This run uses the ASAP7 PDK with modified .lib files. The gates' delay, capacitance and power values were changed, so the results differ from those of the original ASAP7. The other PDK files (.lef, .gds, wire RC) are unchanged.

[config.mk]
export PLATFORM = asap7
export DESIGN_NAME = lsu_arbiter_flat
export DESIGN_NICKNAME = d
export VERILOG_FILES = /design/src/rtl/lsu_arbiter_if.sv /design/src/rtl/lsu_arbiter.sv /design/src/flat_wrapper.sv
export SDC_FILE = /design/constraint.sdc
export NUM_CORES = 1
export LEC_CHECK = 0
export BUFFER_PORTS_ARGS = -buffer_cell BUFx2_ASAP7_75t_R
export CAP_MARGIN = 20
export CORE_MARGIN = 1
export CORE_UTILIZATION = 40
export CORNER = WC
export CTS_CLUSTER_SIZE = 14
export DETAILED_ROUTE_END_ITERATION = 16
export GPL_TIMING_DRIVEN = 0
export PLACE_DENSITY = 0.65
export SKIP_CTS_REPAIR_TIMING = 1
export SYNTH_ARGS = -nofsm -noshare
export SYNTH_HDL_FRONTEND = slang
export SYNTH_SLANG_ARGS = --single-unit
export TNS_END_PERCENT = 50
export WC_NLDM_LIB_FILES = /design/modified/asap7sc7p5t_AO_RVT_SS_nldm_211120.lib /design/modified/asap7sc7p5t_INVBUF_RVT_SS_nldm_220122.lib /design/modified/asap7sc7p5t_OA_RVT_SS_nldm_211120.lib /design/modified/asap7sc7p5t_SIMPLE_RVT_SS_nldm_211120.lib /design/modified/asap7sc7p5t_SEQ_RVT_SS_nldm_220123.lib
[constraint.sdc]
# times in ps, capacitances in fF
create_clock -name i_clk -period 800 [get_ports i_clk]
set_input_delay 80 -clock i_clk [delete_from_list [all_inputs] [get_ports i_clk]]
set_output_delay 80 -clock i_clk [all_outputs]
set_load 2 [all_outputs]
[src/rtl/lsu_arbiter_if.sv]
// Bus bundle between the two LSU requesters, the arbiter and the LSU.
// Port names keep their arbiter-side direction prefixes.
interface lsu_arbiter_if;
    logic        i_m0_req;
    logic [31:0] i_m0_addr;
    logic [31:0] i_m0_wdata;
    logic        i_m0_wren;
    logic [2:0]  i_m0_funct3;
    logic        o_m0_gnt;
    logic        o_m0_done;
    logic [31:0] o_m0_rdata;

    logic        i_m1_req;
    logic [31:0] i_m1_addr;
    logic [31:0] i_m1_wdata;
    logic        i_m1_wren;
    logic [2:0]  i_m1_funct3;
    logic        o_m1_gnt;
    logic        o_m1_done;
    logic [31:0] o_m1_rdata;

    logic [31:0] o_lsu_addr;
    logic [31:0] o_lsu_data;
    logic        o_lsu_wren;
    logic [2:0]  o_funct3;
    logic [31:0] i_ld_data;
    logic        o_busy;

    modport slave (
        input  i_m0_req, i_m0_addr, i_m0_wdata, i_m0_wren, i_m0_funct3,
        input  i_m1_req, i_m1_addr, i_m1_wdata, i_m1_wren, i_m1_funct3,
        input  i_ld_data,
        output o_m0_gnt, o_m0_done, o_m0_rdata,
        output o_m1_gnt, o_m1_done, o_m1_rdata,
        output o_lsu_addr, o_lsu_data, o_lsu_wren, o_funct3, o_busy
    );

    modport master (
        output i_m0_req, i_m0_addr, i_m0_wdata, i_m0_wren, i_m0_funct3,
        output i_m1_req, i_m1_addr, i_m1_wdata, i_m1_wren, i_m1_funct3,
        output i_ld_data,
        input  o_m0_gnt, o_m0_done, o_m0_rdata,
        input  o_m1_gnt, o_m1_done, o_m1_rdata,
        input  o_lsu_addr, o_lsu_data, o_lsu_wren, o_funct3, o_busy
    );
endinterface

[src/rtl/lsu_arbiter.sv]
// Round-robin arbiter sharing the LSU port between the CPU data port (0)
// and the debug/loader port (1); one access cycle, fixed load latency.
module lsu_arbiter #(
    parameter int LD_LAT = 1
) (
    input  logic         i_clk,
    input  logic         i_rst,
    lsu_arbiter_if.slave bus
);
    typedef enum logic [1:0] {IDLE, ACCESS, WAIT, DONE} state_t;

    localparam logic [1:0] CNT_INIT =
        (LD_LAT > 0) ? 2'(LD_LAT - 1) : 2'd0;

    state_t      state, state_nxt;
    logic [1:0]  cnt, cnt_nxt;
    logic        last_gnt;
    logic        owner;
    logic [31:0] cmd_addr;
    logic [31:0] cmd_wdata;
    logic        cmd_wren;
    logic [2:0]  cmd_funct3;
    logic [31:0] rdata0, rdata1;
    logic        done0, done1;
    logic        arb_en, gnt0, gnt1, capture;

    // Reset gates the grants so every output is 0 while i_rst is low.
    always_comb begin
        arb_en = i_rst && (state == IDLE || state == DONE);
        gnt0   = arb_en && bus.i_m0_req && (!bus.i_m1_req || last_gnt);
        gnt1   = arb_en && bus.i_m1_req && (!bus.i_m0_req || !last_gnt);
    end

    always_comb begin
        state_nxt = state;
        cnt_nxt   = cnt;
        capture   = 1'b0;
        unique case (state)
            IDLE, DONE: begin
                state_nxt = (gnt0 || gnt1) ? ACCESS : IDLE;
            end
            ACCESS: begin
                if (cmd_wren) begin
                    state_nxt = DONE;
                end else if (LD_LAT == 0) begin
                    capture   = 1'b1;
                    state_nxt = DONE;
                end else begin
                    cnt_nxt   = CNT_INIT;
                    state_nxt = WAIT;
                end
            end
            WAIT: begin
                if (cnt == 2'd0) begin
                    capture   = 1'b1;
                    state_nxt = DONE;
                end else begin
                    cnt_nxt = cnt - 2'd1;
                end
            end
            default: state_nxt = IDLE;
        endcase
    end

    always_ff @(posedge i_clk or negedge i_rst) begin
        if (!i_rst) begin
            state      <= IDLE;
            cnt        <= 2'd0;
            last_gnt   <= 1'b1;
            owner      <= 1'b0;
            cmd_addr   <= '0;
            cmd_wdata  <= '0;
            cmd_wren   <= 1'b0;
            cmd_funct3 <= '0;
            rdata0     <= '0;
            rdata1     <= '0;
            done0      <= 1'b0;
            done1      <= 1'b0;
        end else begin
            state <= state_nxt;
            cnt   <= cnt_nxt;
            done0 <= (state_nxt == DONE) && !owner;
            done1 <= (state_nxt == DONE) && owner;
            if (gnt0) begin
                cmd_addr   <= bus.i_m0_addr;
                cmd_wdata  <= bus.i_m0_wdata;
                cmd_wren   <= bus.i_m0_wren;
                cmd_funct3 <= bus.i_m0_funct3;
                owner      <= 1'b0;
                last_gnt   <= 1'b0;
            end else if (gnt1) begin
                cmd_addr   <= bus.i_m1_addr;
                cmd_wdata  <= bus.i_m1_wdata;
                cmd_wren   <= bus.i_m1_wren;
                cmd_funct3 <= bus.i_m1_funct3;
                owner      <= 1'b1;
                last_gnt   <= 1'b1;
            end
            if (capture && !owner) rdata0 <= bus.i_ld_data;
            if (capture && owner)  rdata1 <= bus.i_ld_data;
        end
    end

    assign bus.o_m0_gnt   = gnt0;
    assign bus.o_m1_gnt   = gnt1;
    assign bus.o_m0_done  = done0;
    assign bus.o_m1_done  = done1;
    assign bus.o_m0_rdata = rdata0;
    assign bus.o_m1_rdata = rdata1;
    assign bus.o_lsu_addr = cmd_addr;
    assign bus.o_lsu_data = cmd_wdata;
    assign bus.o_funct3   = cmd_funct3;
    assign bus.o_lsu_wren = (state == ACCESS) && cmd_wren;
    assign bus.o_busy     = (state != IDLE);
endmodule

[src/flat_wrapper.sv]
// flat-port wrapper written by rule: the top's interface ports become plain ports
module lsu_arbiter_flat 
#(
    parameter int LD_LAT = 1
)
  (i_clk, i_rst, bus_i_m0_req, bus_i_m0_addr, bus_i_m0_wdata, bus_i_m0_wren, bus_i_m0_funct3, bus_i_m1_req, bus_i_m1_addr, bus_i_m1_wdata, bus_i_m1_wren, bus_i_m1_funct3, bus_i_ld_data, bus_o_m0_gnt, bus_o_m0_done, bus_o_m0_rdata, bus_o_m1_gnt, bus_o_m1_done, bus_o_m1_rdata, bus_o_lsu_addr, bus_o_lsu_data, bus_o_lsu_wren, bus_o_funct3, bus_o_busy);
  lsu_arbiter_if bus_i ();
  input  logic i_clk;
  input  logic i_rst;
  input wire logic [$bits(bus_i.i_m0_req)-1:0] bus_i_m0_req;
  input wire logic [$bits(bus_i.i_m0_addr)-1:0] bus_i_m0_addr;
  input wire logic [$bits(bus_i.i_m0_wdata)-1:0] bus_i_m0_wdata;
  input wire logic [$bits(bus_i.i_m0_wren)-1:0] bus_i_m0_wren;
  input wire logic [$bits(bus_i.i_m0_funct3)-1:0] bus_i_m0_funct3;
  input wire logic [$bits(bus_i.i_m1_req)-1:0] bus_i_m1_req;
  input wire logic [$bits(bus_i.i_m1_addr)-1:0] bus_i_m1_addr;
  input wire logic [$bits(bus_i.i_m1_wdata)-1:0] bus_i_m1_wdata;
  input wire logic [$bits(bus_i.i_m1_wren)-1:0] bus_i_m1_wren;
  input wire logic [$bits(bus_i.i_m1_funct3)-1:0] bus_i_m1_funct3;
  input wire logic [$bits(bus_i.i_ld_data)-1:0] bus_i_ld_data;
  output wire logic [$bits(bus_i.o_m0_gnt)-1:0] bus_o_m0_gnt;
  output wire logic [$bits(bus_i.o_m0_done)-1:0] bus_o_m0_done;
  output wire logic [$bits(bus_i.o_m0_rdata)-1:0] bus_o_m0_rdata;
  output wire logic [$bits(bus_i.o_m1_gnt)-1:0] bus_o_m1_gnt;
  output wire logic [$bits(bus_i.o_m1_done)-1:0] bus_o_m1_done;
  output wire logic [$bits(bus_i.o_m1_rdata)-1:0] bus_o_m1_rdata;
  output wire logic [$bits(bus_i.o_lsu_addr)-1:0] bus_o_lsu_addr;
  output wire logic [$bits(bus_i.o_lsu_data)-1:0] bus_o_lsu_data;
  output wire logic [$bits(bus_i.o_lsu_wren)-1:0] bus_o_lsu_wren;
  output wire logic [$bits(bus_i.o_funct3)-1:0] bus_o_funct3;
  output wire logic [$bits(bus_i.o_busy)-1:0] bus_o_busy;
  assign bus_i.i_m0_req = bus_i_m0_req;
  assign bus_i.i_m0_addr = bus_i_m0_addr;
  assign bus_i.i_m0_wdata = bus_i_m0_wdata;
  assign bus_i.i_m0_wren = bus_i_m0_wren;
  assign bus_i.i_m0_funct3 = bus_i_m0_funct3;
  assign bus_i.i_m1_req = bus_i_m1_req;
  assign bus_i.i_m1_addr = bus_i_m1_addr;
  assign bus_i.i_m1_wdata = bus_i_m1_wdata;
  assign bus_i.i_m1_wren = bus_i_m1_wren;
  assign bus_i.i_m1_funct3 = bus_i_m1_funct3;
  assign bus_i.i_ld_data = bus_i_ld_data;
  assign bus_o_m0_gnt = bus_i.o_m0_gnt;
  assign bus_o_m0_done = bus_i.o_m0_done;
  assign bus_o_m0_rdata = bus_i.o_m0_rdata;
  assign bus_o_m1_gnt = bus_i.o_m1_gnt;
  assign bus_o_m1_done = bus_i.o_m1_done;
  assign bus_o_m1_rdata = bus_i.o_m1_rdata;
  assign bus_o_lsu_addr = bus_i.o_lsu_addr;
  assign bus_o_lsu_data = bus_i.o_lsu_data;
  assign bus_o_lsu_wren = bus_i.o_lsu_wren;
  assign bus_o_funct3 = bus_i.o_funct3;
  assign bus_o_busy = bus_i.o_busy;
  lsu_arbiter #(.LD_LAT(LD_LAT)) u_core (.i_clk(i_clk), .i_rst(i_rst), .bus(bus_i));
endmodule
[asap7_excerpts/config.mk]
# From asap7/config.mk (excerpt)
# A value set with ?= is a default, which the design's own settings replace.
export DONT_USE_CELLS          = *x1p*_ASAP7* *xp*_ASAP7*
export DONT_USE_CELLS          += SDF* ICG*
export IO_PLACER_H             ?= M4
export IO_PLACER_V             ?= M5
export MIN_ROUTING_LAYER       ?= M2
export MIN_CLK_ROUTING_LAYER   ?= M4
export MAX_ROUTING_LAYER       ?= M7
[asap7_excerpts/tech.lef]
# From asap7/lef/asap7_tech_1x_201209.lef (excerpt)
LAYER M1
  TYPE ROUTING ;
  DIRECTION VERTICAL ;
  PITCH 0.036 ;
  WIDTH 0.018 ;
END M1
LAYER M2
  TYPE ROUTING ;
  DIRECTION HORIZONTAL ;
  WIDTH 0.018 ;
  PITCH 0.045 0.036 ;
END M2
LAYER M3
  TYPE ROUTING ;
  DIRECTION VERTICAL ;
  PITCH 0.036 ;
  WIDTH 0.018 ;
END M3
LAYER M4
  TYPE ROUTING ;
  DIRECTION HORIZONTAL ;
  PITCH 0.048 ;
  WIDTH 0.024 ;
END M4
LAYER M5
  TYPE ROUTING ;
  DIRECTION VERTICAL ;
  PITCH 0.048 ;
  WIDTH 0.024 ;
END M5
LAYER M6
  TYPE ROUTING ;
  DIRECTION HORIZONTAL ;
  PITCH 0.064 ;
  WIDTH 0.032 ;
END M6
LAYER M7
  TYPE ROUTING ;
  DIRECTION VERTICAL ;
  PITCH 0.064 ;
  WIDTH 0.032 ;
  TYPE ROUTING ;
  DIRECTION VERTICAL ;
END M7
# From asap7/lef/asap7sc7p5t_28_R_1x_220121a.lef (excerpt)
SITE asap7sc7p5t
  CLASS CORE ;
  SIZE 0.054 BY 0.270 ;
END asap7sc7p5t
[asap7_excerpts/setRC.tcl]
# From asap7/setRC.tcl (excerpt)
# kohm/um and fF/um, for estimates until the routed wires are extracted.
set_layer_rc -layer M2 -resistance 4.62311E-02 -capacitance 1.84542E-01
set_layer_rc -layer M3 -resistance 3.63251E-02 -capacitance 1.53955E-01
set_layer_rc -layer M4 -resistance 2.03083E-02 -capacitance 1.89434E-01
set_layer_rc -layer M5 -resistance 1.93005E-02 -capacitance 1.71593E-01
set_layer_rc -layer M6 -resistance 1.18619E-02 -capacitance 1.76146E-01
set_layer_rc -layer M7 -resistance 1.25311E-02 -capacitance 1.47030E-01
set_wire_rc -signal -resistance 3.23151E-02 -capacitance 1.73323E-01
set_wire_rc -clock -resistance 5.13971E-02 -capacitance 1.44549E-01
[asap7_excerpts/modified/cells.lib]
/* Modified .lib (not the original ASAP7 values) */
/* Excerpt of the modified library that the flow read. Cells: for some kinds of gate, the type with
   the most total area after synthesis of the first run. Some cells of the worst setup path after
   layout of the first run are included. Delay tables are given for some arcs of that path, cut to
   the rows and columns near its slews and loads. Of an arc's conditions, only those that set its
   delay on the path are kept. The other tables are samples, cut to their first index points. Units
   and nominal conditions, the same in each file, are given once. Other cells, attributes and tables
   are omitted. */
/* /design/modified/asap7sc7p5t_AO_RVT_SS_nldm_211120.lib (modified) */
library (asap7sc7p5t_AO_RVT_SS_nldm_211120) {
  delay_model : table_lookup;
  capacitive_load_unit (1,ff);
  leakage_power_unit : "1pW";
  time_unit : "1ps";
  voltage_unit : "1V";
  nom_voltage : 0.63;
  lu_table_template (delay_template_7x7_x1) {
    variable_1 : input_net_transition;
    variable_2 : total_output_net_capacitance;
  }
  power_lut_template (power_template_7x7_x1) {
    variable_1 : input_transition_time;
    variable_2 : total_output_net_capacitance;
  }
  cell (AOI22x1_ASAP7_75t_R) {
    area : 0.1458;
    leakage_power () {
      value : 1272.14;
    }
    pin (Y) {
      direction : output;
      function : "(!A1 * !B1) + (!A1 * !B2) + (!A2 * !B1) + (!A2 * !B2)";
      timing () {
        related_pin : "A1";
        timing_sense : negative_unate;
        timing_type : combinational;
        cell_rise (delay_template_7x7_x1) {
          index_1 ("5, 10, 20");
          index_2 ("0.72, 1.44");
          values ( \
            "12.7829, 16.2191", \
            "13.9161, 17.2838", \
            "16.1463, 19.4667" \
          );
        }
      }
      internal_power () {
        related_pin : "B2";
        when : "(!A1 * !A2 * B1)";
        rise_power (power_template_7x7_x1) {
          index_1 ("5, 10");
          index_2 ("0.72, 1.44, 2.88");
          values ( \
            "0.379729, 0.382215, 0.384267", \
            "0.37447, 0.377776, 0.381737" \
          );
        }
      }
    }
    pin (A1) {
      direction : input;
      capacitance : 1.11605;
      rise_capacitance : 1.11605;
      fall_capacitance : 1.10126;
    }
    pin (A2) {
      direction : input;
      capacitance : 1.26796;
      rise_capacitance : 1.26796;
      fall_capacitance : 1.26745;
    }
    pin (B1) {
      direction : input;
      capacitance : 1.01827;
      rise_capacitance : 1.01827;
      fall_capacitance : 1.01502;
    }
    pin (B2) {
      direction : input;
      capacitance : 1.17334;
      rise_capacitance : 1.16248;
      fall_capacitance : 1.17334;
    }
  }
}
/* /design/modified/asap7sc7p5t_INVBUF_RVT_SS_nldm_220122.lib (modified) */
library (asap7sc7p5t_INVBUF_RVT_SS_nldm_211120) {
  lu_table_template (delay_template_7x7_x1) {
    variable_1 : input_net_transition;
    variable_2 : total_output_net_capacitance;
  }
  cell (BUFx12f_ASAP7_75t_R) {
    area : 0.26244;
    leakage_power () {
      value : 11541.7;
    }
    pin (Y) {
      direction : output;
      function : "A";
      timing () {
        related_pin : "A";
        timing_sense : positive_unate;
        timing_type : combinational;
        cell_rise (delay_template_7x7_x1) {
          index_1 ("10, 20, 40, 80");
          index_2 ("11.52, 23.04, 46.08");
          values ( \
            "20.0697, 25.2721, 35.0726", \
            "22.7786, 27.9989, 37.7605", \
            "27.6745, 32.8619, 42.7032", \
            "34.6349, 39.9738, 49.8554" \
          );
        }
      }
    }
    pin (A) {
      direction : input;
      capacitance : 2.26282;
      rise_capacitance : 2.26282;
      fall_capacitance : 2.26181;
    }
  }
  cell (BUFx2_ASAP7_75t_R) {
    area : 0.0729;
    pin (Y) {
      direction : output;
      function : "A";
      timing () {
        related_pin : "A";
        timing_sense : positive_unate;
        timing_type : combinational;
        cell_rise (delay_template_7x7_x1) {
          index_1 ("10, 20");
          index_2 ("1.44, 2.88");
          values ( \
            "19.7281, 23.7192", \
            "22.4228, 26.3778" \
          );
        }
      }
    }
    pin (A) {
      direction : input;
      capacitance : 0.52676;
      rise_capacitance : 0.52676;
      fall_capacitance : 0.52663;
    }
  }
  cell (INVx1_ASAP7_75t_R) {
    area : 0.04374;
    leakage_power () {
      value : 424.295;
    }
    pin (Y) {
      direction : output;
      function : "!A";
    }
    pin (A) {
      direction : input;
      capacitance : 0.538252;
      rise_capacitance : 0.538252;
      fall_capacitance : 0.537644;
    }
  }
  cell (INVx8_ASAP7_75t_R) {
    area : 0.1458;
    pin (Y) {
      direction : output;
      function : "!A";
      timing () {
        related_pin : "A";
        timing_sense : negative_unate;
        timing_type : combinational;
        cell_rise (delay_template_7x7_x1) {
          index_1 ("20, 40, 80");
          index_2 ("5.76, 11.52, 23.04");
          values ( \
            "11.8036, 15.8074, 23.339", \
            "15.5549, 21.0673, 29.3407", \
            "20.4666, 28.1634, 39.606" \
          );
        }
      }
    }
    pin (A) {
      direction : input;
      capacitance : 3.97472;
      rise_capacitance : 3.9746;
      fall_capacitance : 3.97472;
    }
  }
}
/* /design/modified/asap7sc7p5t_OA_RVT_SS_nldm_211120.lib (modified) */
library (asap7sc7p5t_OA_RVT_SS_nldm_211120) {
  lu_table_template (delay_template_7x7_x1) {
    variable_1 : input_net_transition;
    variable_2 : total_output_net_capacitance;
  }
  cell (OA21x2_ASAP7_75t_R) {
    area : 0.10206;
    leakage_power () {
      value : 2420.81;
    }
    pin (Y) {
      direction : output;
      function : "(A1 * B) + (A2 * B)";
      timing () {
        related_pin : "A1";
        timing_sense : positive_unate;
        timing_type : combinational;
        cell_rise (delay_template_7x7_x1) {
          index_1 ("5, 10");
          index_2 ("1.44, 2.88");
          values ( \
            "16.9105, 20.1597", \
            "17.7679, 21.0216" \
          );
        }
      }
    }
    pin (A1) {
      direction : input;
      capacitance : 0.543785;
      rise_capacitance : 0.538831;
      fall_capacitance : 0.543785;
    }
    pin (A2) {
      direction : input;
      capacitance : 0.575499;
      rise_capacitance : 0.575499;
      fall_capacitance : 0.574674;
    }
    pin (B) {
      direction : input;
      capacitance : 0.563504;
      rise_capacitance : 0.563504;
      fall_capacitance : 0.55708;
    }
  }
}
/* /design/modified/asap7sc7p5t_SIMPLE_RVT_SS_nldm_211120.lib (modified) */
library (asap7sc7p5t_SIMPLE_RVT_SS_nldm_211120) {
  lu_table_template (delay_template_7x7_x1) {
    variable_1 : input_net_transition;
    variable_2 : total_output_net_capacitance;
  }
  power_lut_template (power_template_7x7_x1) {
    variable_1 : input_transition_time;
    variable_2 : total_output_net_capacitance;
  }
  cell (AND3x1_ASAP7_75t_R) {
    area : 0.08748;
    leakage_power () {
      value : 1477.64;
    }
    pin (Y) {
      direction : output;
      function : "(A * B * C)";
      timing () {
        related_pin : "A";
        timing_sense : positive_unate;
        timing_type : combinational;
        cell_rise (delay_template_7x7_x1) {
          index_1 ("5, 10");
          index_2 ("0.72, 1.44");
          values ( \
            "26.214, 30.9827", \
            "27.2035, 31.9441" \
          );
        }
      }
    }
    pin (A) {
      direction : input;
      capacitance : 0.641942;
      rise_capacitance : 0.640044;
      fall_capacitance : 0.641942;
    }
    pin (B) {
      direction : input;
      capacitance : 0.598026;
      rise_capacitance : 0.598026;
      fall_capacitance : 0.587321;
    }
    pin (C) {
      direction : input;
      capacitance : 0.597101;
      rise_capacitance : 0.597101;
      fall_capacitance : 0.584328;
    }
  }
  cell (NAND2x1_ASAP7_75t_R) {
    area : 0.08748;
    leakage_power () {
      value : 1009.7;
    }
    pin (Y) {
      direction : output;
      function : "(!A) + (!B)";
      timing () {
        related_pin : "A";
        timing_sense : negative_unate;
        timing_type : combinational;
        cell_rise (delay_template_7x7_x1) {
          index_1 ("5, 10, 20");
          index_2 ("0.72, 1.44");
          values ( \
            "9.05772, 11.9298", \
            "10.0526, 12.9494", \
            "12.1933, 15.0725" \
          );
        }
      }
      internal_power () {
        related_pin : "B";
        rise_power (power_template_7x7_x1) {
          index_1 ("5, 10, 20");
          index_2 ("0.72, 1.44, 2.88");
          values ( \
            "0.246186, 0.253886, 0.259488", \
            "0.236075, 0.245717, 0.252395", \
            "0.228224, 0.233425, 0.24316" \
          );
        }
      }
    }
    pin (A) {
      direction : input;
      capacitance : 0.91565;
      rise_capacitance : 0.91565;
      fall_capacitance : 0.883496;
    }
    pin (B) {
      direction : input;
      capacitance : 0.9152;
      rise_capacitance : 0.915108;
      fall_capacitance : 0.9152;
    }
  }
  cell (NOR2x1_ASAP7_75t_R) {
    area : 0.08748;
    leakage_power () {
      value : 811.518;
    }
    pin (Y) {
      direction : output;
      function : "(!A * !B)";
      timing () {
        related_pin : "A";
        timing_sense : negative_unate;
        timing_type : combinational;
        cell_rise (delay_template_7x7_x1) {
          index_1 ("5, 10, 20");
          index_2 ("0.72, 1.44, 2.88");
          values ( \
            "12.6897, 16.9213, 25.2921", \
            "14.1749, 18.4379, 26.8431", \
            "16.746, 21.0408, 29.4972" \
          );
        }
      }
    }
    pin (A) {
      direction : input;
      capacitance : 1.13765;
      rise_capacitance : 1.10484;
      fall_capacitance : 1.13765;
    }
    pin (B) {
      direction : input;
      capacitance : 1.15634;
      rise_capacitance : 1.15634;
      fall_capacitance : 1.15426;
    }
  }
  cell (OR3x1_ASAP7_75t_R) {
    area : 0.08748;
    leakage_power () {
      value : 721.044;
    }
    pin (Y) {
      direction : output;
      function : "(A) + (B) + (C)";
      timing () {
        related_pin : "A";
        timing_sense : positive_unate;
        timing_type : combinational;
        cell_fall (delay_template_7x7_x1) {
          index_1 ("10, 20");
          index_2 ("0.72, 1.44");
          values ( \
            "27.8887, 31.6466", \
            "29.3942, 33.1512" \
          );
        }
      }
    }
    pin (A) {
      direction : input;
      capacitance : 0.466802;
      rise_capacitance : 0.466802;
      fall_capacitance : 0.466173;
    }
    pin (B) {
      direction : input;
      capacitance : 0.434268;
      rise_capacitance : 0.428663;
      fall_capacitance : 0.434268;
    }
    pin (C) {
      direction : input;
      capacitance : 0.43471;
      rise_capacitance : 0.427116;
      fall_capacitance : 0.43471;
    }
  }
  cell (TIEHIx1_ASAP7_75t_R) {
    area : 0.04374;
    leakage_power () {
      value : 0.914101;
    }
    pin (H) {
      direction : output;
      function : "1";
    }
  }
  cell (XOR2x2_ASAP7_75t_R) {
    area : 0.16038;
    leakage_power () {
      value : 2764.89;
    }
    pin (Y) {
      direction : output;
      function : "(A * !B) + (!A * B)";
      timing () {
        related_pin : "A";
        timing_sense : positive_unate;
        timing_type : combinational;
        when : "!B";
        cell_fall (delay_template_7x7_x1) {
          index_1 ("80, 160");
          index_2 ("1.44, 2.88, 5.76");
          values ( \
            "34.6333, 37.8206, 42.7897", \
            "43.4321, 46.8028, 52.1386" \
          );
        }
      }
    }
    pin (A) {
      direction : input;
      capacitance : 0.974343;
      rise_capacitance : 0.901033;
      fall_capacitance : 0.974343;
    }
    pin (B) {
      direction : input;
      capacitance : 1.03633;
      rise_capacitance : 1.03633;
      fall_capacitance : 1.02712;
    }
  }
}
/* /design/modified/asap7sc7p5t_SEQ_RVT_SS_nldm_220123.lib (modified) */
library (asap7sc7p5t_SEQ_RVT_SS_nldm_220123) {
  lu_table_template (delay_template_7x7) {
    variable_1 : input_net_transition;
    variable_2 : total_output_net_capacitance;
  }
  power_lut_template (passive_power_template_7x1) {
    variable_1 : input_transition_time;
  }
  cell (DFFASRHQNx1_ASAP7_75t_R) {
    area : 0.37908;
    leakage_power () {
      value : 3523.86;
    }
    pin (QN) {
      direction : output;
      function : "IQN";
      timing () {
        related_pin : "CLK";
        timing_sense : non_unate;
        timing_type : rising_edge;
        cell_fall (delay_template_7x7) {
          index_1 ("5, 10, 20");
          index_2 ("2.88, 5.76, 11.52");
          values ( \
            "108.05, 129.422, 163.394", \
            "109.98, 131.337, 165.348", \
            "113.81, 135.177, 169.166" \
          );
        }
      }
    }
    pin (CLK) {
      direction : input;
      capacitance : 0.546817;
      rise_capacitance : 0.546817;
      fall_capacitance : 0.546079;
      internal_power () {
        when : "(!D * !RESETN * !SETN * !QN)";
        rise_power (passive_power_template_7x1) {
          index_1 ("5, 10, 20");
          values ( \
            "0.216513, 0.21491, 0.21237" \
          );
        }
      }
    }
    pin (D) {
      direction : input;
      capacitance : 0.665042;
      rise_capacitance : 0.665042;
      fall_capacitance : 0.657333;
    }
    pin (RESETN) {
      direction : input;
      capacitance : 0.887072;
      rise_capacitance : 0.887072;
      fall_capacitance : 0.883343;
    }
    pin (SETN) {
      direction : input;
      capacitance : 1.29328;
      rise_capacitance : 1.29328;
      fall_capacitance : 1.29263;
    }
    ff (IQN,IQNN) {
      clear : "!SETN";
      clocked_on : "CLK";
      next_state : "!D";
      preset : "!RESETN";
    }
  }
}
# results with the modified .lib
# The excerpt's cells in the synthesized netlist of the first run
# synth_cell_usage
lib_cell,n,area_um2
DFFASRHQNx1,140,53.071
NAND2x1,135,11.810
AOI22x1,68,9.914
OA21x2,64,6.532
INVx1,143,6.255
BUFx12f,19,4.986
BUFx2,10,0.729
OR3x1,4,0.350
AND3x1,3,0.262
NOR2x1,3,0.262
XOR2x2,1,0.160
INVx8,1,0.146
TIEHIx1,1,0.044
types not in the excerpt (9),93,10.731
all cells,685,105.253

# Slew, load and delay along the final worst setup path of the first run
# With extracted wires. A load is pins plus wire; the timer also models wire resistance, so a delay can differ from the table's value at that load.
# layout_path_start
path_type,reg2out
launch_clk_at_ps,89.4
# layout_arcs
lib_cell,arc,edge_in_out,wire_delay_in_ps,input_transition_ps,load_fF,cell_delay_ps,t_out_ps
DFFASRHQNx1,CLK->QN,rise->fall,0.0,17.7,5.04,128.8,218.2
XOR2x2,A->Y,fall->fall,0.2,87.0,2.65,37.9,256.4
OR3x1,A->Y,fall->fall,0.4,15.0,1.31,31.7,288.5
BUFx6f,A->Y,fall->fall,0.1,16.9,11.01,26.1,314.6
INVx8,A->Y,fall->rise,2.7,22.5,19.09,20.2,337.5
BUFx12f,A->Y,rise->rise,4.1,35.7,11.78,26.1,367.7
BUFx2,A->Y,rise->rise,1.7,17.7,2.16,23.7,393.1
# layout_path_end
t_arrival_ps,393.3
required_time_ps,720.0
slack_ps,326.7

# results with the modified .lib
==> results of run 1 <==
## path summary, 6_finish.rpt
| path | startpoint | end | slack [ps] |
|---|---|---|---|
| max in group asynchronous | i_rst | u_core.last_gnt | 650 |
| max reg2reg | u_core.state[0] | u_core.bus.o_m1_rdata[17] | 453 |
| min in group asynchronous | i_rst | u_core.bus.o_m1_rdata[10] | 18 |
| max | u_core.state[1] | bus_o_m0_gnt | 327 |
| min reg2reg | u_core.bus.o_lsu_data[3] | u_core.bus.o_lsu_data[3] | 81 |
| min | bus_i_m1_wdata[10] | u_core.bus.o_lsu_data[10] | 3 |
## sequential cells by signal, summed over array words and instances, names as in the netlist
name	flops
u_core.bus.o_m1_rdata	32
u_core.owner	1
u_core.bus.o_lsu_addr	32
u_core.bus.o_funct3	3
u_core.state	2
u_core.bus.o_m0_done	1
u_core.bus.o_lsu_data	32
u_core.last_gnt	1
u_core.bus.o_m1_done	1
u_core.cmd_wren	1
u_core.bus.o_m0_rdata	32
u_core.cnt	2
## synthesized netlist by cell type
| cell type | count | area, sq um |
|---|---|---|
| AOI211x1 | 1 | 0.175 |
| BUFx12f | 19 | 4.99 |
| DFFASRHQNx1 | 140 | 53.1 |
| OR5x1 | 2 | 0.233 |
| AOI21x1 | 71 | 8.28 |
| AND3x1 | 3 | 0.262 |
| NAND2x1 | 135 | 11.8 |
| TIEHIx1 | 1 | 0.0437 |
| BUFx6f | 5 | 0.729 |
| OR3x1 | 4 | 0.350 |
| BUFx2 | 10 | 0.729 |
| NOR2x1 | 3 | 0.262 |
| INVx1 | 143 | 6.25 |
| BUFx4f | 2 | 0.233 |
| OAI21x1 | 1 | 0.117 |
| AND2x2 | 1 | 0.0875 |
| OA21x2 | 64 | 6.53 |
| BUFx3 | 9 | 0.787 |
| AO21x1 | 1 | 0.0875 |
| INVx8 | 1 | 0.146 |
| XOR2x2 | 1 | 0.160 |
| AOI22x1 | 68 | 9.91 |
## stage by stage
step	worst slack [ps]	hold WS (ps)	area [sq um]	utilization	total power, mW
6_report	327	3.31	149	0.580	1.19
5_1_grt	310	0.0773	149	0.580	1.24
4_1_cts	325	-19.8	145	0.564	1.20
3_5_place_dp	379	81.8	138	0.537	0.987
3_3_place_gp	57.3	81.1	137	0.534	0.983
2_1_floorplan	470	35.4	111	-	0.810
## layout make-up
class                   count  share of cell area
well taps                 118              0.0231
plain buffers              45              0.0500
clock inverters            11              0.0175
clock buffers              20              0.0279
repair buffers            368               0.185
inverters                 144              0.0429
tie cells                 140              0.0411
flip-flops and latches    140               0.356
multi-input cells         355               0.257
## worst register-to-register path, stage delays in order (launching register included)
cell	delay, ps
DFFASRHQNx1	121
INVx1	34
OR5x1	51
BUFx3	32
BUFx3	39
NAND2x1	15
OA21x2	18
## logic make-up after synthesis
| kind of cell | Yosys count |
|---|---|
| xor gates and xnor gates | 1 |
| and+or+nand+nor | 148 |
| AOI/OAI and AO/OA | 206 |
| DFF | 140 |
| buffers and inverters | 189 |
| other | 1 |
## power groups by stage
stage	sequential [mW]	combinational [mW]	clock (mW)
6_report	0.358	0.628	0.209
3_3_place_gp	0.361	0.622	0
3_5_place_dp	0.360	0.627	0
4_1_cts	0.358	0.628	0.210
2_1_floorplan	0.352	0.458	0
5_1_grt	0.364	0.656	0.216
## layer usage
layer  routed length, um  share of wire  GRT usage  vias to the layer above
M1                     -              -          -                     3075
M2                   963           0.36      0.214                     4354
M3                  1140           0.43      0.165                      552
M4                   416           0.16     0.0660                      137
M5                   127          0.048     0.0331                        0
M6                     0              0          0                        0
M7                     0              0          0                        -
==> impl_metrics.xml, run 1 <==
<?xml version="1.0" encoding="UTF-8"?>
<metrics>
  <group name="outcome">
    <metric name="run_status" unit="">complete, no violations</metric>
  </group>
  <group name="final_layout">
    <metric name="share_of_post_route_cells_with_drive_strength_above_1" unit="">0.417</metric>
    <metric name="area.sequential" unit="sq um">53.1</metric>
    <metric name="multi_input_comb_area" unit="sq um">38.3</metric>
    <metric name="flow.area_growth_from_synthesis" unit="%">41.7</metric>
    <metric name="most-common-layout-cells" unit="">BUFx2, INVx1, DFFASRHQNx1, TIEHIx1, NAND2x1</metric>
    <metric name="mostFrequentLayoutCell" unit="">BUFx2</metric>
    <metric name="fillerInstances" unit="">1426</metric>
    <metric name="nNetsFinal" unit="">1383</metric>
    <metric name="final_cells" unit="">1341</metric>
    <metric name="diodes" unit="">0</metric>
  </group>
  <group name="timing">
    <metric name="unrepaired_setup_endpoints_after_global_routing" unit="">no</metric>
    <metric name="worst_slew_margin_rel" unit="">0.599</metric>
    <metric name="fin_worst_skew" unit="ps">7.36</metric>
    <metric name="period_share" unit="">0.592</metric>
    <metric name="timing_hold_violations_final" unit="">0</metric>
    <metric name="final_period_minus_worst_setup_slack" unit="ps">473</metric>
    <metric name="maxSlewViolCount" unit="">0</metric>
    <metric name="achievable-frequency" unit="MHz">2110</metric>
    <metric name="totalNegativeSetupSlack" unit="ps">0</metric>
    <metric name="timing.final.setup_violations" unit="">0</metric>
    <metric name="timing_worst_slew_pin_value" unit="ps">128</metric>
  </group>
  <group name="worst_setup_path">
    <metric name="cpMaxStageDelayCell" unit="">DFFASRHQNx1</metric>
    <metric name="timing.critical_path.buf_inv" unit="">4</metric>
    <metric name="slowest_delay" unit="ps">129</metric>
    <metric name="timing.critical_path.fanout_max" unit="">10</metric>
    <metric name="worstSetupPathType" unit="">reg2out</metric>
    <metric name="cp_num_cells" unit="">6</metric>
    <metric name="critical_path.cell_chain" unit="">XOR2x2, OR3x1, BUFx6f, INVx8, BUFx12f, BUFx2</metric>
    <metric name="worst_reg2reg_path_length_in_cells" unit="">6</metric>
    <metric name="critical_path.startpoint_type" unit="">flip-flop</metric>
    <metric name="cp-end-kind" unit="">primary output</metric>
    <metric name="crit_required" unit="ps">720</metric>
    <metric name="timing.critical_path.max_delay_family" unit="">flip-flops</metric>
    <metric name="cp.arrival" unit="ps">393</metric>
  </group>
  <group name="clocking">
    <metric name="ctsLongestPathBuffers" unit="">2</metric>
    <metric name="cts_tree" unit="">built</metric>
    <metric name="insertion_delay" unit="ps">92</metric>
    <metric name="clock_edge_transition_at_the_registers_on_the_reported_setup_and_hold_paths" unit="ps">19</metric>
    <metric name="ctsRootBufferMaster" unit="">BUFx4</metric>
    <metric name="ctsHtreeMaxLevel" unit="">4</metric>
    <metric name="clock_sink_count" unit="">140</metric>
    <metric name="cts-buffers-inserted" unit="">17</metric>
  </group>
  <group name="yosys">
    <metric name="synth_xor_xnor_area_share" unit="">0.00152</metric>
    <metric name="post_synth_num_cell_types" unit="">22</metric>
    <metric name="synth_adder_area_share" unit="">0</metric>
    <metric name="post_synthesis_simple_gate_area_fraction" unit="">0.124</metric>
    <metric name="synth_area" unit="sq um">105</metric>
    <metric name="synth_warnings" unit="">1</metric>
    <metric name="ys_ff_latch" unit="">140</metric>
    <metric name="synth-compound-area-share" unit="">0.239</metric>
    <metric name="synth_seq_area_share" unit="">0.504</metric>
    <metric name="postSynthAreaPerCell" unit="sq um">0.154</metric>
    <metric name="synth_comb_area_leader" unit="">compound AO/OA/AOI/OAI gates</metric>
    <metric name="synthCells" unit="">685</metric>
  </group>
  <group name="placed_design">
    <metric name="port-buffer-count" unit="">308</metric>
    <metric name="hpwl" unit="um">2050</metric>
    <metric name="routabilityCongestion" unit="">0.546</metric>
    <metric name="dpl.cell_count" unit="">1252</metric>
  </group>
  <group name="power">
    <metric name="cellPowerDensity" unit="nW/um^2">8010</metric>
    <metric name="clock_power_share" unit="">0.175</metric>
    <metric name="power.net_switching" unit="uW">420</metric>
    <metric name="seq_power_share" unit="">0.300</metric>
    <metric name="pwr-share-comb" unit="">0.526</metric>
    <metric name="power_leakage" unit="nW">1320</metric>
    <metric name="cell_internal_pwr" unit="uW">773</metric>
    <metric name="p_sw_frac" unit="">0.352</metric>
    <metric name="vdd_drop_max" unit="mV">3.84</metric>
  </group>
  <group name="floorplan">
    <metric name="die_w" unit="um">18.2</metric>
    <metric name="initial_core_util" unit="">0.409</metric>
    <metric name="io_count" unit="">309</metric>
    <metric name="design.die.area" unit="sq um">332</metric>
    <metric name="core-area" unit="sq um">257</metric>
    <metric name="cell_rows" unit="">59</metric>
    <metric name="die_height" unit="um">18.2</metric>
  </group>
  <group name="grt">
    <metric name="first_global_vias" unit="">7547</metric>
    <metric name="globalRouteOverflowTotal" unit="">0</metric>
    <metric name="global_route_wire_length_before_repair" unit="um">3990</metric>
    <metric name="globalRouteTotalUtil" unit="">0.0955</metric>
    <metric name="largest_net_degree_at_the_start_of_global_routing" unit="">58</metric>
  </group>
  <group name="route">
    <metric name="drt-initial-drc-count" unit="">121</metric>
    <metric name="route.detailed.drc" unit="">0</metric>
    <metric name="route.antenna.remaining_nets" unit="">0</metric>
    <metric name="routed_wl" unit="um">2650</metric>
    <metric name="routed_wire_length_per_instance" unit="um">1.98</metric>
    <metric name="routed_via_density" unit="">6.05</metric>
    <metric name="via_count" unit="">8118</metric>
    <metric name="drt_pre_antenna_iters" unit="">4</metric>
  </group>
  <group name="hold_path">
    <metric name="hold_depth" unit="">3</metric>
    <metric name="min-delay-path-class" unit="">in2reg</metric>
  </group>
  <group name="job">
    <metric name="maxCapViolations" unit="">0</metric>
  </group>
</metrics>
Note: power is estimated with default switching activity, not from simulation.
==> run 2, diff against run 1 <==
--- a/config.mk
+++ b/config.mk
@@ -13,7 +13,7 @@
 export CTS_CLUSTER_SIZE = 14
 export DETAILED_ROUTE_END_ITERATION = 16
 export GPL_TIMING_DRIVEN = 0
-export PLACE_DENSITY = 0.65
+export PLACE_DENSITY = 0.68
 export SKIP_CTS_REPAIR_TIMING = 1
 export SYNTH_ARGS = -nofsm -noshare
 export SYNTH_HDL_FRONTEND = slang
==> constraint.sdc (replaced) <==
# times in ps, capacitances in fF
create_clock -name i_clk -period 410 [get_ports i_clk]
set_input_delay 41 -clock i_clk [delete_from_list [all_inputs] [get_ports i_clk]]
set_output_delay 41 -clock i_clk [all_outputs]
set_load 2 [all_outputs]
# results with the modified .lib
==> impl_metrics.xml, run 2 (synthesis results as in run 1) <==
<?xml version="1.0" encoding="UTF-8"?>
<metrics>
  <group name="hold_path">
    <metric name="min-delay-path-class" unit="">in2reg</metric>
    <metric name="hold_depth" unit="">3</metric>
  </group>
  <group name="clocking">
    <metric name="clock_sink_count" unit="">140</metric>
    <metric name="ctsRootBufferMaster" unit="">BUFx4</metric>
    <metric name="cts-buffers-inserted" unit="">17</metric>
    <metric name="ctsHtreeMaxLevel" unit="">4</metric>
    <metric name="insertion_delay" unit="ps">92</metric>
    <metric name="ctsLongestPathBuffers" unit="">2</metric>
    <metric name="cts_tree" unit="">built</metric>
    <metric name="clock_edge_transition_at_the_registers_on_the_reported_setup_and_hold_paths" unit="ps">20</metric>
  </group>
  <group name="final_layout">
    <metric name="most-common-layout-cells" unit="">BUFx2, INVx1, DFFASRHQNx1, TIEHIx1, NAND2x1</metric>
    <metric name="share_of_post_route_cells_with_drive_strength_above_1" unit="">0.504</metric>
    <metric name="diodes" unit="">0</metric>
    <metric name="utilization" unit="">0.637</metric>
    <metric name="mostFrequentLayoutCell" unit="">BUFx2</metric>
    <metric name="post-route-cell-area" unit="sq um">164</metric>
    <metric name="flow.area_growth_from_synthesis" unit="%">55.7</metric>
    <metric name="fillerInstances" unit="">1377</metric>
    <metric name="nNetsFinal" unit="">1598</metric>
  </group>
  <group name="floorplan">
    <metric name="core-area" unit="sq um">257</metric>
    <metric name="io_count" unit="">309</metric>
    <metric name="die_w" unit="um">18.2</metric>
    <metric name="initial_core_util" unit="">0.409</metric>
    <metric name="cell_rows" unit="">59</metric>
    <metric name="design.die.area" unit="sq um">332</metric>
    <metric name="die_height" unit="um">18.2</metric>
  </group>
  <group name="worst_setup_path">
    <metric name="critical_path.cell_chain" unit="">XOR2x2, OR3x1, BUFx6f, INVx11, BUFx3</metric>
    <metric name="slowest_delay" unit="ps">120</metric>
    <metric name="reg2reg_setup_slack" unit="ps">24</metric>
    <metric name="critical_path.startpoint_type" unit="">flip-flop</metric>
    <metric name="crit_required" unit="ps">369</metric>
    <metric name="timing.critical_path.fanout_max" unit="">16</metric>
    <metric name="worst_reg2reg_path_length_in_cells" unit="">10</metric>
    <metric name="worstSetupPathType" unit="">reg2out</metric>
    <metric name="cp.arrival" unit="ps">355</metric>
    <metric name="cpMaxStageDelayCell" unit="">DFFASRHQNx1</metric>
    <metric name="cp-end-kind" unit="">primary output</metric>
  </group>
  <group name="timing">
    <metric name="worst_slew_margin_rel" unit="">0.367</metric>
    <metric name="achievable-frequency" unit="MHz">2520</metric>
    <metric name="fin_worst_skew" unit="ps">6.82</metric>
    <metric name="period_share" unit="">0.966</metric>
    <metric name="unrepaired_setup_endpoints_after_global_routing" unit="">no</metric>
    <metric name="timing_hold_violations_final" unit="">70</metric>
    <metric name="final_period_minus_worst_setup_slack" unit="ps">396</metric>
    <metric name="timing_worst_slew_pin_value" unit="ps">203</metric>
    <metric name="maxSlewViolCount" unit="">0</metric>
    <metric name="totalNegativeSetupSlack" unit="ps">0</metric>
    <metric name="finalHoldWorstSlack" unit="ps">-34.2</metric>
    <metric name="final_setup_margin" unit="ps">13.8</metric>
    <metric name="timing.final.setup_violations" unit="">0</metric>
  </group>
  <group name="grt">
    <metric name="largest_net_degree_at_the_start_of_global_routing" unit="">57</metric>
    <metric name="globalRouteOverflowTotal" unit="">0</metric>
    <metric name="globalRouteTotalUtil" unit="">0.0963</metric>
    <metric name="globalRoute.busiestLayer" unit="">M2</metric>
    <metric name="use_m3" unit="">0.168</metric>
    <metric name="first_global_vias" unit="">7682</metric>
    <metric name="global_route_wire_length_before_repair" unit="um">4030</metric>
    <metric name="grt.m2_usage" unit="">0.207</metric>
    <metric name="gr-usage-m4" unit="">0.0686</metric>
  </group>
  <group name="power">
    <metric name="finalPower" unit="mW">2.51</metric>
    <metric name="power_leakage" unit="nW">1510</metric>
    <metric name="vdd_drop_max" unit="mV">7.15</metric>
    <metric name="cellPowerDensity" unit="nW/um^2">15300</metric>
  </group>
  <group name="placed_design">
    <metric name="routabilityCongestion" unit="">0.549</metric>
    <metric name="placement.cell_area" unit="sq um">138</metric>
    <metric name="post-place-ws" unit="ps">71.9</metric>
    <metric name="port-buffer-count" unit="">308</metric>
    <metric name="hpwl" unit="um">2060</metric>
  </group>
  <group name="route">
    <metric name="via_count" unit="">9110</metric>
    <metric name="routed_wl" unit="um">2880</metric>
    <metric name="drt_pre_antenna_iters" unit="">4</metric>
    <metric name="route.antenna.remaining_nets" unit="">0</metric>
    <metric name="drt-initial-drc-count" unit="">154</metric>
    <metric name="routed_wire_length_per_instance" unit="um">1.85</metric>
    <metric name="route.detailed.drc" unit="">0</metric>
    <metric name="routed_via_density" unit="">5.85</metric>
  </group>
  <group name="outcome">
    <metric name="run_status" unit="">finished, violations left</metric>
    <metric name="failed_checks" unit="">negative hold slack</metric>
  </group>
  <group name="job">
    <metric name="maxCapViolations" unit="">0</metric>
  </group>
</metrics>
run 2: cell count changes in the layout (fill, tap and decap cells not counted), moves of 2 or more:
| cell | delta |
|---|---|
| BUFx12f | -2 |
| CKINVDCx5p33 | -3 |
| INVx5 | +4 |
| BUFx2 | +215 |
run 2: layout make-up:
type	count	area, sq um	area share
buffer	44	7.20	0.0440
clock buffer	19	3.89	0.0238
clock inverter	12	2.04	0.0125
inverter	144	6.44	0.0393
multi-input combinational	355	38.3	0.234
sequential	140	53.1	0.324
tap	118	3.44	0.0210
tie	140	6.12	0.0374
timing repair buffer	584	43.4	0.265
run 2: path summary, 6_finish.rpt:
check                                          start                   endpoint
min reg2reg                u_core.bus.o_lsu_data[23]  u_core.bus.o_lsu_data[23]
max in group asynchronous                      i_rst  u_core.bus.o_lsu_data[23]
max                                  u_core.state[0]               bus_o_m0_gnt
min                                bus_i_m1_addr[29]  u_core.bus.o_lsu_addr[29]
max reg2reg                          u_core.state[0]  u_core.bus.o_lsu_data[28]
min in group asynchronous                      i_rst   u_core.bus.o_m0_rdata[3]
run 2: routing by layer:
metal  share of wire  routed length (um)
M2              0.33                 957
M3              0.45                1310
M4              0.16                 449
M5             0.058                 167
M6                 0                   0
M7                 0                   0
run 2: power breakdown:
| group | leakage [nW] | total (mW) | switching (mW) | internal (mW) |
|---|---|---|---|---|
| clock | 94.9 | 0.393 | 0.157 | 0.236 |
| combinational | 1090 | 1.42 | 0.588 | 0.827 |
| sequential | 327 | 0.697 | 0.117 | 0.580 |
| total | 1510 | 2.51 | 0.862 | 1.64 |
run 2: worst max-delay path, delay by kind of cell (launching register included):
family	cells	cell delay [ps]
DFF	1	120
buffers and inverters	3	65
xor gates and xnor gates	1	36
and+or+nand+nor	1	32
run 2: stage by stage:
step	hold WS [ps]	cells
2_1_floorplan	-3.56	824
6_report	-34.2	1556
4_1_cts	-59.7	1283
3_5_place_dp	41.7	1252
5_1_grt	-37.6	1556
3_3_place_gp	60.5	1250
==> run 3, diff against run 2 <==
--- a/config.mk
+++ b/config.mk
@@ -14,6 +14,7 @@
 export DETAILED_ROUTE_END_ITERATION = 16
 export GPL_TIMING_DRIVEN = 0
 export PLACE_DENSITY = 0.68
+export SETUP_SLACK_MARGIN = 30.0
 export SKIP_CTS_REPAIR_TIMING = 1
 export SYNTH_ARGS = -nofsm -noshare
 export SYNTH_HDL_FRONTEND = slang
==> constraint.sdc (replaced) <==
# times in ps, capacitances in fF
create_clock -name i_clk -period 410 [get_ports i_clk]
set_input_delay 41 -clock i_clk [delete_from_list [all_inputs] [get_ports i_clk]]
set_output_delay 41 -clock i_clk [all_outputs]
set_load 0.5 [all_outputs]
# results with the modified .lib
==> impl_metrics.xml, run 3 (synthesis results as in run 1) <==
<?xml version="1.0" encoding="UTF-8"?>
<metrics>
  <group name="placed_design">
    <metric name="post-place-ws" unit="ps">71.9</metric>
    <metric name="port-buffer-count" unit="">308</metric>
    <metric name="placement.cell_area" unit="sq um">138</metric>
    <metric name="hpwl" unit="um">2060</metric>
    <metric name="routabilityCongestion" unit="">0.549</metric>
  </group>
  <group name="worst_setup_path">
    <metric name="cp.arrival" unit="ps">353</metric>
    <metric name="worst_reg2reg_path_length_in_cells" unit="">9</metric>
    <metric name="cp-end-kind" unit="">primary output</metric>
    <metric name="worstSetupPathType" unit="">reg2out</metric>
    <metric name="timing.critical_path.fanout_max" unit="">6</metric>
    <metric name="r2r_end" unit="">u_core.bus.o_lsu_data[7]</metric>
    <metric name="crit_required" unit="ps">369</metric>
    <metric name="reg2reg_setup_slack" unit="ps">36</metric>
    <metric name="timing.rr.start" unit="">u_core.state[0]</metric>
    <metric name="critical_path.startpoint_type" unit="">flip-flop</metric>
  </group>
  <group name="route">
    <metric name="drt_pre_antenna_iters" unit="">3</metric>
    <metric name="wl_m2" unit="um">952</metric>
    <metric name="via_count" unit="">9123</metric>
    <metric name="length_of_routed_m4_wiring" unit="um">461</metric>
    <metric name="route.detailed.drc" unit="">0</metric>
    <metric name="route.antenna.remaining_nets" unit="">0</metric>
    <metric name="routed_via_density" unit="">5.86</metric>
    <metric name="drt-initial-drc-count" unit="">177</metric>
    <metric name="routed_wire_length_per_instance" unit="um">1.85</metric>
    <metric name="routed_wl" unit="um">2880</metric>
    <metric name="route.m3.wl" unit="um">1300</metric>
  </group>
  <group name="clocking">
    <metric name="ctsLongestPathBuffers" unit="">2</metric>
    <metric name="insertion_delay" unit="ps">92</metric>
    <metric name="cts_tree" unit="">built</metric>
    <metric name="ctsRootBufferMaster" unit="">BUFx4</metric>
    <metric name="ctsHtreeMaxLevel" unit="">4</metric>
    <metric name="cts-buffers-inserted" unit="">17</metric>
    <metric name="clock_edge_transition_at_the_registers_on_the_reported_setup_and_hold_paths" unit="ps">20</metric>
    <metric name="clock_sink_count" unit="">140</metric>
  </group>
  <group name="timing">
    <metric name="period_share" unit="">0.961</metric>
    <metric name="final_setup_margin" unit="ps">16.1</metric>
    <metric name="worst_slew_margin_rel" unit="">0.537</metric>
    <metric name="finalHoldWorstSlack" unit="ps">-60.8</metric>
    <metric name="maxSlewViolCount" unit="">0</metric>
    <metric name="timing_hold_violations_final" unit="">111</metric>
    <metric name="totalNegativeSetupSlack" unit="ps">0</metric>
    <metric name="unrepaired_setup_endpoints_after_global_routing" unit="">yes</metric>
    <metric name="timing_worst_slew_pin_value" unit="ps">148</metric>
    <metric name="timing.final.setup_violations" unit="">0</metric>
    <metric name="achievable-frequency" unit="MHz">2540</metric>
    <metric name="fin_worst_skew" unit="ps">6.92</metric>
    <metric name="final_period_minus_worst_setup_slack" unit="ps">394</metric>
  </group>
  <group name="floorplan">
    <metric name="design.die.area" unit="sq um">332</metric>
    <metric name="die_w" unit="um">18.2</metric>
    <metric name="cell_rows" unit="">59</metric>
    <metric name="core-area" unit="sq um">257</metric>
    <metric name="die_height" unit="um">18.2</metric>
    <metric name="io_count" unit="">309</metric>
    <metric name="initial_core_util" unit="">0.409</metric>
  </group>
  <group name="outcome">
    <metric name="failed_checks" unit="">negative hold slack</metric>
    <metric name="run_status" unit="">finished, violations left</metric>
  </group>
  <group name="final_layout">
    <metric name="flow.area_growth_from_synthesis" unit="%">56.1</metric>
    <metric name="share_of_post_route_cells_with_drive_strength_above_1" unit="">0.505</metric>
    <metric name="mostFrequentLayoutCell" unit="">BUFx2</metric>
    <metric name="most-common-layout-cells" unit="">BUFx2, INVx1, DFFASRHQNx1, TIEHIx1, NAND2x1</metric>
    <metric name="multi_input_comb_area" unit="sq um">38.3</metric>
    <metric name="post-route-cell-area" unit="sq um">164</metric>
    <metric name="diodes" unit="">0</metric>
    <metric name="nNetsFinal" unit="">1600</metric>
    <metric name="fillerInstances" unit="">1359</metric>
    <metric name="utilization" unit="">0.639</metric>
    <metric name="area.sequential" unit="sq um">53.1</metric>
  </group>
  <group name="power">
    <metric name="cellPowerDensity" unit="nW/um^2">14600</metric>
    <metric name="vdd_drop_max" unit="mV">6.71</metric>
    <metric name="power_leakage" unit="nW">1530</metric>
  </group>
  <group name="job">
    <metric name="maxCapViolations" unit="">0</metric>
  </group>
  <group name="grt">
    <metric name="globalRouteTotalUtil" unit="">0.0963</metric>
    <metric name="largest_net_degree_at_the_start_of_global_routing" unit="">57</metric>
    <metric name="globalRouteOverflowTotal" unit="">0</metric>
    <metric name="first_global_vias" unit="">7682</metric>
    <metric name="global_route_wire_length_before_repair" unit="um">4030</metric>
  </group>
  <group name="hold_path">
    <metric name="min-delay-path-class" unit="">in2async</metric>
  </group>
</metrics>
-- run 3: per-layer routing --
metal  GRT usage  vias to the layer above  part of all wire
M4        0.0686                      147              0.16
M5        0.0382                        6             0.056
M7             0                        -                 0
M2         0.207                     4803              0.33
M6             0                        6                 0
M3         0.168                      652              0.45
M1             -                     3509                 -
-- run 3: report_power, final --
| part | total [mW] | leakage, nW | switching (mW) | internal [mW] |
|---|---|---|---|---|
| registers | 0.697 | 327 | 0.116 | 0.580 |
| clock network | 0.393 | 94.9 | 0.157 | 0.236 |
| logic | 1.30 | 1110 | 0.494 | 0.808 |
-- run 3: how the worst max path moves through the flow --
stage | startpoint | endpoint | depth (start not counted)
after floorplan | u_core.state[1] | u_core.cmd_wren | 7
after global placement | i_rst | u_core.bus.o_lsu_data[3] | 7
after detailed placement | u_core.state[1] | u_core.bus.o_lsu_addr[14] | 7
after CTS | u_core.state[1] | bus_o_m0_gnt | 6
after global routing | u_core.state[0] | bus_o_m0_gnt | 6
final | u_core.state[0] | bus_o_m0_gnt | 6
-- run 3: layout make-up --
| type | instances | area share |
|---|---|---|
| plain buffers | 45 | 0.0454 |
| clock buffers | 19 | 0.0237 |
| clock inverters | 12 | 0.0124 |
| inverters | 144 | 0.0392 |
| multi-input cells | 355 | 0.233 |
| flip-flops and latches | 140 | 0.323 |
| well taps | 118 | 0.0209 |
| tie cells | 140 | 0.0373 |
| repair buffers | 585 | 0.265 |
-- run 3: critical path: stages, from the launching register on --
cell         delay (ps)
DFFASRHQNx1         120
XOR2x2               37
OR3x1                34
BUFx6f               25
INVx11               11
BUFx12f              16
BUFx6f               14
-- run 3: through the flow --
step | std cells | total power, mW
3_5_place_dp | 1252 | 1.83
3_3_place_gp | 1250 | 1.82
5_1_grt | 1558 | 2.48
2_1_floorplan | 824 | 1.49
6_report | 1558 | 2.39
4_1_cts | 1283 | 2.23
